[src/rtl/wave_capture_ctrl.sv]
// Capture sequencer for one wave channel: decimates ADC samples, finds the trigger,
// writes a pre/post-trigger frame into the back bank and swaps banks when not held.
module wave_capture_ctrl #(
  parameter int ADDR_W       = 9,
  parameter int DATA_W       = 12,
  parameter int PRETRIG      = 64,
  parameter int AUTO_TIMEOUT = 2048
) (
  input  logic              clock,
  input  logic              reset,
  input  logic              sampleValid,
  input  logic [DATA_W-1:0] sampleData,
  input  logic [5:0]        sampleAdjust,
  input  logic              hold,
  input  logic [DATA_W-1:0] triggerLevel,
  input  logic              triggerFalling,
  input  logic              autoEn,
  output logic              wrEn,
  output logic [ADDR_W:0]   wrAddr,
  output logic [DATA_W-1:0] wrData,
  output logic              displayBank,
  output logic [ADDR_W-1:0] displayStart,
  output logic              frameReady,
  output logic              autoTrig,
  output logic [2:0]        captureState
);
  localparam int DEPTH = 1 << ADDR_W;
  localparam int TO_W  = (AUTO_TIMEOUT > 1) ? $clog2(AUTO_TIMEOUT) : 1;
  localparam logic [ADDR_W-1:0] PRE_LAST  = ADDR_W'(PRETRIG - 1);
  localparam logic [ADDR_W-1:0] POST_LAST = ADDR_W'(DEPTH - PRETRIG - 2);
  localparam logic [ADDR_W-1:0] PRETRIG_A = ADDR_W'(PRETRIG);
  localparam logic [TO_W-1:0]   TO_LAST   = TO_W'(AUTO_TIMEOUT - 1);

  typedef enum logic [2:0] {
    S_IDLE  = 3'd0,
    S_PRE   = 3'd1,
    S_ARMED = 3'd2,
    S_POST  = 3'd3,
    S_SWAP  = 3'd4
  } state_t;

  state_t            state_q, state_d;
  logic [5:0]        decCnt_q, decCnt_d, adj_q, adj_d;
  logic [ADDR_W-1:0] ptr_q, ptr_d, cnt_q, cnt_d, trigPtr_q, trigPtr_d;
  logic [TO_W-1:0]   toCnt_q, toCnt_d;
  logic [DATA_W-1:0] prev_q, prev_d, wrData_q, wrData_d;
  logic              prevOk_q, prevOk_d, autoFlag_q, autoFlag_d;
  logic              wrEn_q, wrEn_d, wb_q, wb_d, db_q, db_d;
  logic [ADDR_W:0]   wrAddr_q, wrAddr_d;
  logic [ADDR_W-1:0] dstart_q, dstart_d;
  logic              frameReady_q, frameReady_d, autoTrig_q, autoTrig_d;
  logic              active, accept, trigHit, timeout, enterPre;

  assign active  = (state_q == S_PRE) || (state_q == S_ARMED) || (state_q == S_POST);
  assign accept  = active && sampleValid && (decCnt_q == '0);
  assign trigHit = prevOk_q && (triggerFalling
                   ? (prev_q > triggerLevel) && (sampleData <= triggerLevel)
                   : (prev_q < triggerLevel) && (sampleData >= triggerLevel));
  assign timeout = autoEn && (toCnt_q == TO_LAST);

  always_comb begin
    state_d      = state_q;
    decCnt_d     = decCnt_q;
    adj_d        = adj_q;
    ptr_d        = ptr_q;
    cnt_d        = cnt_q;
    toCnt_d      = toCnt_q;
    prev_d       = prev_q;
    prevOk_d     = prevOk_q;
    trigPtr_d    = trigPtr_q;
    autoFlag_d   = autoFlag_q;
    wrEn_d       = 1'b0;
    wrAddr_d     = wrAddr_q;
    wrData_d     = wrData_q;
    wb_d         = wb_q;
    db_d         = db_q;
    dstart_d     = dstart_q;
    frameReady_d = 1'b0;
    autoTrig_d   = autoTrig_q;
    enterPre     = 1'b0;

    if (active && sampleValid)
      decCnt_d = (decCnt_q == '0) ? adj_q : decCnt_q - 6'd1;

    if (accept) begin
      wrEn_d   = 1'b1;
      wrAddr_d = {wb_q, ptr_q};
      wrData_d = sampleData;
      ptr_d    = ptr_q + 1'b1;
      prev_d   = sampleData;
      prevOk_d = 1'b1;
    end

    case (state_q)
      S_IDLE: if (!hold && ptr_q == '0 && decCnt_q == '0) enterPre = 1'b1;
      S_PRE: if (accept) begin
        if (cnt_q == PRE_LAST) begin
          state_d = S_ARMED;
          toCnt_d = '0;
        end else begin
          cnt_d = cnt_q + 1'b1;
        end
      end
      S_ARMED: if (accept) begin
        if (toCnt_q != TO_LAST) toCnt_d = toCnt_q + 1'b1;
        // trigger sample becomes post sample 0, so the POST count restarts here
        if (trigHit || timeout) begin
          state_d    = S_POST;
          trigPtr_d  = ptr_q;
          autoFlag_d = !trigHit;
          cnt_d      = '0;
        end
      end
      S_POST: if (accept) begin
        if (cnt_q == POST_LAST) state_d = S_SWAP;
        else                    cnt_d   = cnt_q + 1'b1;
      end
      S_SWAP: begin
        ptr_d    = '0;
        decCnt_d = '0;
        if (!hold) begin
          db_d         = wb_q;
          wb_d         = ~wb_q;
          dstart_d     = trigPtr_q - PRETRIG_A;
          autoTrig_d   = autoFlag_q;
          frameReady_d = 1'b1;
          enterPre     = 1'b1;
        end else begin
          state_d = S_IDLE;
        end
      end
      default: state_d = S_IDLE;
    endcase

    if (enterPre) begin
      state_d  = S_PRE;
      adj_d    = sampleAdjust;
      prevOk_d = 1'b0;
      cnt_d    = '0;
      ptr_d    = '0;
      decCnt_d = '0;
    end
  end

  always_ff @(posedge clock) begin
    if (reset) begin
      state_q      <= S_IDLE;
      decCnt_q     <= '0;
      adj_q        <= '0;
      ptr_q        <= '0;
      cnt_q        <= '0;
      toCnt_q      <= '0;
      prev_q       <= '0;
      prevOk_q     <= 1'b0;
      trigPtr_q    <= '0;
      autoFlag_q   <= 1'b0;
      wrEn_q       <= 1'b0;
      wrAddr_q     <= '0;
      wrData_q     <= '0;
      wb_q         <= 1'b0;
      db_q         <= 1'b1;
      dstart_q     <= '0;
      frameReady_q <= 1'b0;
      autoTrig_q   <= 1'b0;
    end else begin
      state_q      <= state_d;
      decCnt_q     <= decCnt_d;
      adj_q        <= adj_d;
      ptr_q        <= ptr_d;
      cnt_q        <= cnt_d;
      toCnt_q      <= toCnt_d;
      prev_q       <= prev_d;
      prevOk_q     <= prevOk_d;
      trigPtr_q    <= trigPtr_d;
      autoFlag_q   <= autoFlag_d;
      wrEn_q       <= wrEn_d;
      wrAddr_q     <= wrAddr_d;
      wrData_q     <= wrData_d;
      wb_q         <= wb_d;
      db_q         <= db_d;
      dstart_q     <= dstart_d;
      frameReady_q <= frameReady_d;
      autoTrig_q   <= autoTrig_d;
    end
  end

  assign wrEn         = wrEn_q;
  assign wrAddr       = wrAddr_q;
  assign wrData       = wrData_q;
  assign displayBank  = db_q;
  assign displayStart = dstart_q;
  assign frameReady   = frameReady_q;
  assign autoTrig     = autoTrig_q;
  assign captureState = state_q;
endmodule

[config.mk]
export PLATFORM = ihp-sg13g2
export DESIGN_NAME = wave_capture_ctrl
export DESIGN_NICKNAME = d
export VERILOG_FILES = /design/src/rtl/wave_capture_ctrl.sv
export SDC_FILE = /design/constraint.sdc
export NUM_CORES = 1
export LEC_CHECK = 0
export ABC_AREA = 0
export BUFFER_PORTS_ARGS = -buffer_cell sg13g2_buf_2
export CAP_MARGIN = 30
export CORE_MARGIN = 35
export CORE_UTILIZATION = 40
export DETAILED_ROUTE_END_ITERATION = 10
export PLACE_DENSITY = 0.69
export SLEW_MARGIN = 15
export SYNTH_ARGS = -nofsm -noshare
export SYNTH_HDL_FRONTEND = slang
export SYNTH_SLANG_ARGS = --single-unit
[constraint.sdc]
create_clock -name clock -period 1.42 [get_ports clock]
set_input_delay 0.142 -clock clock [delete_from_list [all_inputs] [get_ports clock]]
set_output_delay 0.142 -clock clock [all_outputs]
set_load 0.01 [all_outputs]
Word level (Yosys, flattened, before mapping)
Cells that the tools add are included.
{"block": "classes", "magnitude_cmp": 4, "bitwise": 4, "eq_ne": 26, "n_mux": 27, "addsub": 5, "n_reduce_logical": 27}
{"operator": "$mux W9", "count": 6}
{"operator": "$mux W11", "count": 4}
{"operator": "$pmux W9 S3", "count": 1}
{"operator": "$pmux W11 S2", "count": 1}
{"operator": "$mux W3", "count": 7}
{"operator": "$add A9 B1 Y9 const B", "count": 2}
{"operator": "$reduce_and A8 Y1", "count": 2}
{"operator": "$pmux W3 S5", "count": 1}
{"operator": "$ne A2 B2 Y1 const B", "count": 7}
{"operator": "$ge A12 B12 Y1", "count": 1}
{"operator": "$gt A12 B12 Y1", "count": 1}
{"operator": "$le A12 B12 Y1", "count": 1}
{"operator": "$lt A12 B12 Y1", "count": 1}
{"operator": "$ne A3 B3 Y1 const B", "count": 4}
{"operator": "$add A11 B1 Y11 const B", "count": 1}
{"operator": "$eq A11 B11 Y1 const B", "count": 1}
{"operator": "$ne A11 B11 Y1 const B", "count": 1}
{"operator": "$eq A9 B6 Y1 const B", "count": 1}
{"operator": "$eq A9 B9 Y1 const B", "count": 1}
{"operator": "$logic_not A9 Y1", "count": 1}
{"operator": "$ne A3 B2 Y1 const B", "count": 3}
{"operator": "$sub A9 B7 Y9 const B", "count": 1}
{"operator": "$logic_and A1 B1 Y1", "count": 8}
{"operator": "$ne A2 B1 Y1 const B", "count": 4}
{"operator": "20 further kinds", "count": 32}
{"block": "word_totals", "output_inout_bits": 38, "input_bits": 36, "register_bits": 91}

Longest topological paths before layout
Gate-level depths: netlist of run 1.
{"block": "logic_depth", "word_depth": 9, "depth_mapped": 12, "mapped_depth_nobuf": 8}

Worst setup path before layout of run 1
Ideal clock, no wire load.
{"block": "synth_path", "path_kind": "flip-flop to flip-flop", "from": "register, netlist name wrData[7]", "to": "register trigPtr_q[0]", "path_stages_with_launch": 10, "setup_time_ps": 122, "setup_slack_ps": -65, "required_time_ps": 1298, "path_buffers": 1, "arrival_ps": 1363, "synth_period_minus_slack_ps": 1485, "cell_sequence": "dfrbpq_1 > xnor2_1 > nand4_1 > nor4_2 > nand3_1 > and3_2 > and2_1 > a221oi_1 > buf_8 > mux2_1"}
{"item": "end signal: assignment", "line_no": "174", "rtl": "trigPtr_q <= trigPtr_d;"}
{"item": "end: declaration", "line_no": "44", "rtl": "logic [ADDR_W-1:0] ptr_q, ptr_d, cnt_q, cnt_d, trigPtr_q, trigPtr_d;"}

==> results of run 1 <==
==> report_power, final <==
group	total (mW)	switching (mW)	internal, mW
Combinational	0.526	0.287	0.240
Clock	2.48	0.781	1.69
Sequential	3.56	0.0232	3.54
==> cell usage after synthesis <==
| library cell | number |
|---|---|
| a221oi_1 | 4 |
| xnor2_1 | 10 |
| o21ai_1 | 34 |
| nor4_1 | 15 |
| tiehi | 1 |
| buf_4 | 6 |
| nor4_2 | 3 |
| mux2_1 | 17 |
| and3_2 | 4 |
| nor3_2 | 1 |
| nor2_1 | 43 |
| xor2_1 | 14 |
| or3_1 | 2 |
| and2_1 | 11 |
| nand2b_2 | 1 |
| inv_1 | 20 |
| nand2_2 | 2 |
| buf_8 | 4 |
| a22oi_1 | 3 |
| or2_1 | 3 |
| or4_1 | 2 |
| and3_1 | 6 |
| nand3_1 | 11 |
| nand3b_1 | 6 |
| nor3_1 | 19 |
| a21oi_1 | 67 |
| buf_2 | 9 |
| nor2_2 | 2 |
| and4_1 | 6 |
| nand4_1 | 9 |
| nand2_1 | 74 |
| a21o_1 | 2 |
| buf_1 | 17 |
| nand2b_1 | 26 |
| nor2b_1 | 44 |
| dfrbpq_1 | 91 |
==> critical path, stage by stage (launching register included) <==
cell and delay (ns):
dfrbpq_2 0.19, nand2b_1 0.12, nand3_1 0.06, nand4_1 0.22
nand3_1 0.11, and3_2 0.18, nor3_2 0.04, a221oi_1 0.22
buf_4 0.20, mux2_1 0.17
==> cell families after synthesis <==
family / synth area share, %
other cells: 0.0782
flops: 48.0
compound gates: 11.1
simple gates: 28.3
xor+xnor: 3.75
buf+inv: 5.34
mux: 3.32
==> path summary, 6_finish.rpt <==
| kind | slack [ns] | cells past startpoint | endpoint | start |
|---|---|---|---|---|
| max reg2reg | -0.20 | 9 | trigPtr_q[0] | wrData[2] |
| min | 0.09 | 3 | captureState[0] | reset |
| max | -0.20 | 9 | trigPtr_q[0] | wrData[2] |
| min reg2reg | 0.30 | 2 | toCnt_q[5] | toCnt_q[5] |
==> area by class of cell <==
cell class	count	area, um^2	area share, %
inverter	20	109	0.875
clock inverter	5	27.2	0.219
tie	91	660	5.31
multi-input combinational	441	4510	36.2
sequential	91	4470	35.9
clock buffer	17	749	6.02
timing repair buffer	222	1910	15.4
==> stage by stage <==
stage / std cells / TNS, ns
3_5_place_dp: 844 / -5.11
4_1_cts: 877 / -1.86
5_1_grt: 887 / -4.36
3_3_place_gp: 844 / -3.90
2_1_floorplan: 679 / 0
6_report: 887 / -2.27
==> layer usage <==
| layer | up-vias | track usage, % | part of all wire, % |
|---|---|---|---|
| Metal3 | 120 | 8.03 | 41 |
| Metal1 | 2586 | - | - |
| Metal5 | - | 0 | 0.034 |
| Metal4 | 2 | 0.0974 | 3.6 |
| Metal2 | 2162 | 13.8 | 55 |
==> flip-flops by register name, summed over array words and instances (netlist names) <==
| name | count |
|---|---|
| trigPtr_q | 9 |
| wrAddr | 10 |
| wb_q | 1 |
| captureState | 3 |
| adj_q | 6 |
| displayStart | 9 |
| ptr_q | 9 |
| frameReady | 1 |
| toCnt_q | 11 |
| decCnt_q | 6 |
| autoFlag_q | 1 |
| wrEn | 1 |
| prevOk_q | 1 |
| cnt_q | 9 |
| autoTrig | 1 |
| displayBank | 1 |
| wrData | 12 |
==> timing repair <==
| item | in CTS | in global routing |
|---|---|---|
| endpoints found under the setup margin | 23 | 61 |
| pin swaps | 12 | 18 |
| hold endpoints to repair | 0 | 0 |
| hold buffers | 0 | 0 |
| resized for setup | 15 | 41 |
| setup buffers | 11 | 11 |
==> impl_metrics.json, run 1 <==
{
  "fmax_mhz": 618,
  "rsz0062_at_grt": "true",
  "cts_tree": "built",
  "final_cell_mix": "buf_1, buf_2, tiehi",
  "worstSetupPathType": "register to register",
  "root_buffer": "buf_8",
  "postRouteAntennaNets": 0,
  "clkSlewWorstSetupHoldPaths_ns": 0.03,
  "core_area_um2": 22400,
  "cp-start-kind": "register",
  "wl_per_cell_um": 23.2,
  "post-route-period-util_pct": 114,
  "place_area_um2": 11200,
  "die_h_um": 222,
  "yosysTopAreaCellShare_pct": 48.0,
  "layout_commonest_cell": "buf_1",
  "grt.total_usage_pct": 5.33,
  "ir_drop_v": 0.00723,
  "end_kind": "register",
  "synth_seq_area_share_pct": 48.0,
  "skew_ns": 0.00387,
  "fin_nets": 920,
  "whs_ns": 0.0944,
  "gp_congestion": 0.535,
  "ios": 74,
  "route.detailed.drc": 0,
  "finalSetupViolCount": 19,
  "area_growth_pct": 34.1,
  "start_util_pct": 41.4,
  "drt-pass1-iter-count": 4,
  "fill_cells": 1239,
  "p_per_area_nw_per_um2": 527,
  "drv_fanout": 1,
  "yosysTopAreaCell": "dfrbpq_1",
  "h-tree-depth": 4,
  "wl_metal3_um": 8460,
  "dieArea_um2": 49400,
  "status": "complete, but fails checks",
  "grt_overflow": 0,
  "critPathArrivalTime_ns": 1.79,
  "synthCells": 589,
  "path_max_fanout": 8,
  "place_hpwl_um": 16000,
  "hold_violations": 0,
  "die_w_um": 222,
  "clkSinkCount": 91,
  "violations": "max-fanout violations, negative setup slack",
  "synth_area_leaders": "dfrbpq_1, a21oi_1, nand2_1",
  "tapCellCount": 0,
  "p_total_mw": 6.56,
  "clock_path_buffers": 2,
  "synth.distinct_cells": 36,
  "drtIter0Drc": 229,
  "cp.required_ns": 1.59,
  "drv_slew": 0,
  "syn_avg_cell_area_um2": 15.8,
  "slew_headroom_pct": 87.5,
  "drive_gt1_share_pct": 18.8,
  "grt_pass1_vias": 4832,
  "ys_warn_count": 1,
  "fin_area_um2": 12400,
  "grt_max_degree": 17,
  "metal2_length_um": 11300,
  "pre_cts_slack_ns": -0.301,
  "metal4_length_um": 746,
  "syn_area_um2": 9280,
  "p_leak_nw": 694,
  "totalWireLength_um": 20600,
  "via_per_inst": 5.49,
  "port_buffers": 73,
  "final_util_pct": 55.5,
  "clkLatencyLatePin_ns": 0.29,
  "synth_seq_cells": 91,
  "fin_ws_ns": -0.199,
  "grt_pass1_wl_um": 30700,
  "antenna_found_initial": 0,
  "worst_pin_slew_ns": 0.314,
  "hp-class": "input pin to register",
  "num_rows": 39,
  "post-route-min-period_ns": 1.62,
  "vias": 4870,
  "drv_cap": 0,
  "n_antenna_cell": 0,
  "cts_buffers": 17
}
(Power assumes the default switching activity.)
==> inputs of run 2 (changes only) <==
Settings changed: CORE_ASPECT_RATIO from default to 0.75.
==> impl_metrics.json, run 2 (synthesized netlist as in run 1, its figures left out) <==
{
  "status": "complete, but fails checks",
  "drtIter0Drc": 156,
  "grt_pass1_vias": 4909,
  "ios": 74,
  "final_cell_mix": "buf_1, tiehi, buf_2",
  "metal4_length_um": 611,
  "worstSetupPathType": "register to register",
  "n_antenna_cell": 0,
  "post-route-period-util_pct": 106,
  "vias": 4766,
  "wl_per_cell_um": 23.0,
  "hold_end": "toCnt_q[2]",
  "ir_drop_v": 0.0119,
  "route.detailed.drc": 0,
  "grt_overflow": 0,
  "final_util_pct": 54.3,
  "area_growth_pct": 32.2,
  "post-route-min-period_ns": 1.50,
  "clock_path_buffers": 2,
  "drv_cap": 0,
  "place_hpwl_um": 16100,
  "layout_commonest_cell": "buf_1",
  "via_per_inst": 5.43,
  "holdPathStages": 2,
  "antenna_found_initial": 0,
  "finalSetupViolCount": 19,
  "worst_pin_slew_ns": 0.236,
  "top_layer": "Metal5",
  "core_area_um2": 22600,
  "place_area_um2": 11200,
  "gp_congestion": 0.547,
  "p_switching_mw": 1.09,
  "clkSinkCount": 91,
  "multiInputGateArea_um2": 4450,
  "start_util_pct": 41.1,
  "cts_tree": "built",
  "final-seq-area_um2": 4470,
  "grt.total_usage_pct": 5.22,
  "cts_hold_buf": 0,
  "cts_buffers": 17,
  "placedCellCount": 842,
  "fmax_mhz": 666,
  "grt_max_degree": 17,
  "r2r_cells": 11,
  "clkLatencyLatePin_ns": 0.29,
  "r2r_end": "trigPtr_q[7]",
  "violations": "max-fanout violations, negative setup slack",
  "swShare_pct": 16.6,
  "seq_power_share_pct": 54.4,
  "fill_cells": 1270,
  "wl_metal3_um": 10100,
  "p_per_area_nw_per_um2": 534,
  "dieArea_um2": 49600,
  "p_leak_nw": 711,
  "die_w_um": 246,
  "drive_gt1_share_pct": 17.7,
  "drv_slew": 0,
  "totalWireLength_um": 20200,
  "cp.required_ns": 1.60,
  "clkPwrFrac_pct": 37.9,
  "skew_ns": 0.00618,
  "h-tree-depth": 4,
  "comb_power_share_pct": 7.8,
  "end_kind": "register",
  "postRouteAntennaNets": 0,
  "path_max_fanout": 8,
  "worstHoldStart": "reset",
  "die_h_um": 202,
  "hp-class": "input pin to register",
  "tns_ns": -1.20,
  "tapCellCount": 0,
  "port_buffers": 73,
  "rsz0062_at_grt": "true",
  "fin_ws_ns": -0.0825,
  "fin_area_um2": 12300,
  "largest_reg_flops": 12,
  "fin_nets": 910,
  "num_rows": 34,
  "p_int_mw": 5.46,
  "drv_fanout": 1,
  "worstReg2RegStart": "wrData[5]",
  "metal2_length_um": 9450,
  "hold_violations": 0,
  "slew_headroom_pct": 90.6,
  "p_total_mw": 6.55,
  "root_buffer": "buf_8",
  "clkSlewWorstSetupHoldPaths_ns": 0.03,
  "cp-start-kind": "register",
  "instances_no_fill": 877,
  "r2r_slack_ns": -0.08,
  "drt-pass1-iter-count": 4,
  "critPathArrivalTime_ns": 1.68,
  "grt_pass1_wl_um": 31000
}
[run 2: changes by cell type in the layout (fill, tap and decap cells not counted), moves of 3 or more]
cell	before	now
nor3_1	11	15
nor4_2	11	8
nor4_1	7	10
buf_1	121	114
nor3_2	9	5
[run 2: worst max path at each step]
stage / to / from / slack (ns) / cells past startpoint
finish: trigPtr_q[7] / wrData[5] / -0.08 / 11
global route: cnt_q[1] / cnt_q[4] / -0.18 / 9
CTS: trigPtr_q[8] / wrData[4] / -0.10 / 10
detailed placement: trigPtr_q[8] / sampleData[8] / -0.23 / 11
global placement: trigPtr_q[3] / sampleData[8] / -0.18 / 11
floorplan: trigPtr_q[0] / triggerLevel[10] / 0.001 / 10
[run 2: critical path: stages (launching register included)]
cell and delay (ns):
dfrbpq_2 0.19, nand2b_1 0.09, nand4_1 0.16, nor4_2 0.13, buf_1 0.10, nand3_1 0.10
nand2_2 0.07, nor3_2 0.04, a221oi_1 0.16, buf_2 0.12, buf_8 0.09, mux2_1 0.16
[run 2: power groups by stage]
stage                     Sequential, mW  Clock [mW]  Combinational (mW)
after floorplan                     3.59           0               0.299
after global placement              3.59           0               0.467
after detailed placement            3.59           0               0.478
after CTS                           3.56        2.53               0.486
after global routing                3.56        2.62               0.559
final                               3.56        2.48               0.509
[run 2: what timing repair did]
item | in CTS | in global routing
endpoints found under the setup margin | 25 | 69
resized for setup | 7 | 35
pin swaps | 8 | 15
endpoints found under the hold margin | 0 | 0
setup buffers | 8 | 5
[run 2: layout make-up]
cell class                      count  share of cell area [%]
Clock inverter                      5                   0.222
Tie cell                           91                    5.38
Sequential cell                    91                    36.4
Multi-Input combinational cell    441                    36.3
Inverter                           20                   0.887
Timing Repair Buffer              212                    14.7
Clock buffer                       17                    6.11
[run 2: per-layer routing]
layer	vias up	GRT usage [%]
Metal5	-	0
Metal4	4	0.0255
Metal3	111	9.79
Metal1	2559	-
Metal2	2092	11.2
[run 2: through the flow]
stage | hold slack, ns | setup slack [ns]
final | 0.0458 | -0.0825
after global placement | 0.277 | -0.183
after CTS | 0.0321 | -0.103
after floorplan | 0.248 | 0.00129
after detailed placement | 0.284 | -0.228
after global routing | 0.0580 | -0.184
==> inputs of run 3 (changes only) <==
Settings changed: RECOVER_POWER from default to 25.
==> impl_metrics.json, run 3 (synthesized netlist as in run 1, its figures left out) <==
{
  "hold_end": "toCnt_q[2]",
  "clkSlewWorstSetupHoldPaths_ns": 0.03,
  "fmax_mhz": 664,
  "r2r_end": "trigPtr_q[7]",
  "drtIter0Drc": 148,
  "crit_buf_inv": 3,
  "drive_gt1_share_pct": 14.7,
  "finalSetupViolCount": 19,
  "grt.total_usage_pct": 5.22,
  "hp-class": "input pin to register",
  "fill_cells": 1282,
  "metal4_length_um": 578,
  "final_cell_mix": "buf_1, tiehi, dfrbpq_1",
  "pre_cts_slack_ns": -0.228,
  "critPathTopFamily": "simple AND/OR/NAND/NOR gates",
  "totalWireLength_um": 20100,
  "cp-start-kind": "register",
  "critPathArrivalTime_ns": 1.69,
  "n_antenna_cell": 0,
  "drv_slew": 0,
  "status": "complete, but fails checks",
  "skew_ns": 0.00916,
  "clkPwrFrac_pct": 37.9,
  "p_leak_nw": 710,
  "comb_power_share_pct": 7.7,
  "drt-pass1-iter-count": 4,
  "vias": 4789,
  "clkLatencyLatePin_ns": 0.30,
  "antenna_found_initial": 0,
  "fin_ws_ns": -0.0869,
  "area_growth_pct": 31.7,
  "hold_violations": 0,
  "layout_commonest_cell": "buf_1",
  "gp_congestion": 0.547,
  "cp_slowest_stage_delay_ns": 0.19,
  "grt_pass1_vias": 4909,
  "port_buffers": 73,
  "via_per_inst": 5.46,
  "drv_fanout": 1,
  "crit_cells": 11,
  "r2r_cells": 11,
  "h-tree-depth": 4,
  "largest_reg_flops": 12,
  "cts_tree": "built",
  "cts_hold_buf": 0,
  "grt_overflow": 0,
  "worstReg2RegStart": "wrData[5]",
  "postRouteAntennaNets": 0,
  "grt_pass1_wl_um": 31000,
  "cts_buffers": 17,
  "grt_max_degree": 17,
  "core_area_um2": 22600,
  "p_per_area_nw_per_um2": 536,
  "route.detailed.drc": 0,
  "violations": "max-fanout violations, negative setup slack",
  "clock_path_buffers": 2,
  "path_max_fanout": 8,
  "seq_power_share_pct": 54.4,
  "critPathSlowestCell": "dfrbpq_2",
  "wl_metal3_um": 10000,
  "whs_ns": 0.0479,
  "root_buffer": "buf_8",
  "wl_per_cell_um": 23.0,
  "post-route-period-util_pct": 106,
  "worst_pin_slew_ns": 0.237,
  "slew_headroom_pct": 90.5,
  "post-route-min-period_ns": 1.51,
  "swShare_pct": 16.7,
  "end_kind": "register",
  "die_w_um": 246,
  "metal2_length_um": 9480,
  "dieArea_um2": 49600,
  "worstSetupPathType": "register to register",
  "place_area_um2": 11200,
  "p_int_mw": 5.46,
  "clkSinkCount": 91,
  "tapCellCount": 0,
  "num_rows": 34,
  "cp.required_ns": 1.60,
  "holdPathStages": 2,
  "p_switching_mw": 1.09,
  "die_h_um": 202,
  "drv_cap": 0,
  "start_util_pct": 41.1,
  "fin_area_um2": 12200,
  "ir_drop_v": 0.0120,
  "fin_nets": 910,
  "place_hpwl_um": 16100,
  "r2r_slack_ns": -0.09,
  "ios": 74,
  "rsz0062_at_grt": "true",
  "worstHoldStart": "reset",
  "path_cells": "nand2b_1 > nand4_1 > nor4_2 > buf_1 > nand3_1 > nand2_2 > nor3_2 > a221oi_1 > buf_2 > buf_8 > mux2_1"
}
==> run 3: cell types whose count changed in the layout (fill, tap and decap cells not counted) <==
cell / previous run / this run
buf_2: 91 / 67
buf_1: 114 / 138
dfrbpq_2: 6 / 4
dfrbpq_1: 85 / 87
==> run 3: metrics by stage <==
step / power [mW] / instances / utilization [%] / TNS [ns]
final: 6.55 / 877 / 54.1 / -1.20
after global routing: 6.74 / 877 / 54.1 / -3.27
after CTS: 6.57 / 872 / 53.5 / -1.25
after detailed placement: 4.07 / 842 / 49.6 / -3.38
after global placement: 4.06 / 842 / 49.6 / -2.51
after floorplan: 3.89 / 679 / - / 0
==> run 3: what timing repair did <==
item,in CTS,in global routing
setup endpoints to repair,25,69
gates cloned,0,0
resized for setup,7,35
pin swaps,8,15
setup buffers,8,5
==> run 3: power groups by stage <==
stage,Clock [mW],Sequential (mW),Combinational (mW)
floorplan,0,3.59,0.299
CTS,2.53,3.56,0.486
global route,2.62,3.56,0.558
global placement,0,3.59,0.467
finish,2.48,3.56,0.507
detailed placement,0,3.59,0.478
==> run 3: layer usage <==
metal   GRT usage [%]  part of all wire (%)  vias to the layer above
Metal4         0.0255                   2.9                        6
Metal5              0                  0.25                        -
Metal1              -                     -                     2560
Metal3           9.79                    50                      122
Metal2           11.2                    47                     2101
==> run 3: worst max-delay path by stage <==
stage | start | endpoint | slack [ns]
finish | wrData[5] | trigPtr_q[7] | -0.09
global route | cnt_q[7] | cnt_q[1] | -0.19
CTS | wrData[4] | trigPtr_q[8] | -0.10
detailed placement | sampleData[8] | trigPtr_q[8] | -0.23
global placement | sampleData[8] | trigPtr_q[3] | -0.18
floorplan | triggerLevel[10] | trigPtr_q[0] | 0.001
==> run 3: cell type report <==
cell class	count	area, um^2	area share [%]
clock inverters	5	27.2	0.223
flip-flops and latches	91	4470	36.5
multi-input cells	441	4450	36.4
repair buffers	212	1760	14.4
clock buffers	17	749	6.13
inverters	20	109	0.891
tie cells	91	660	5.40
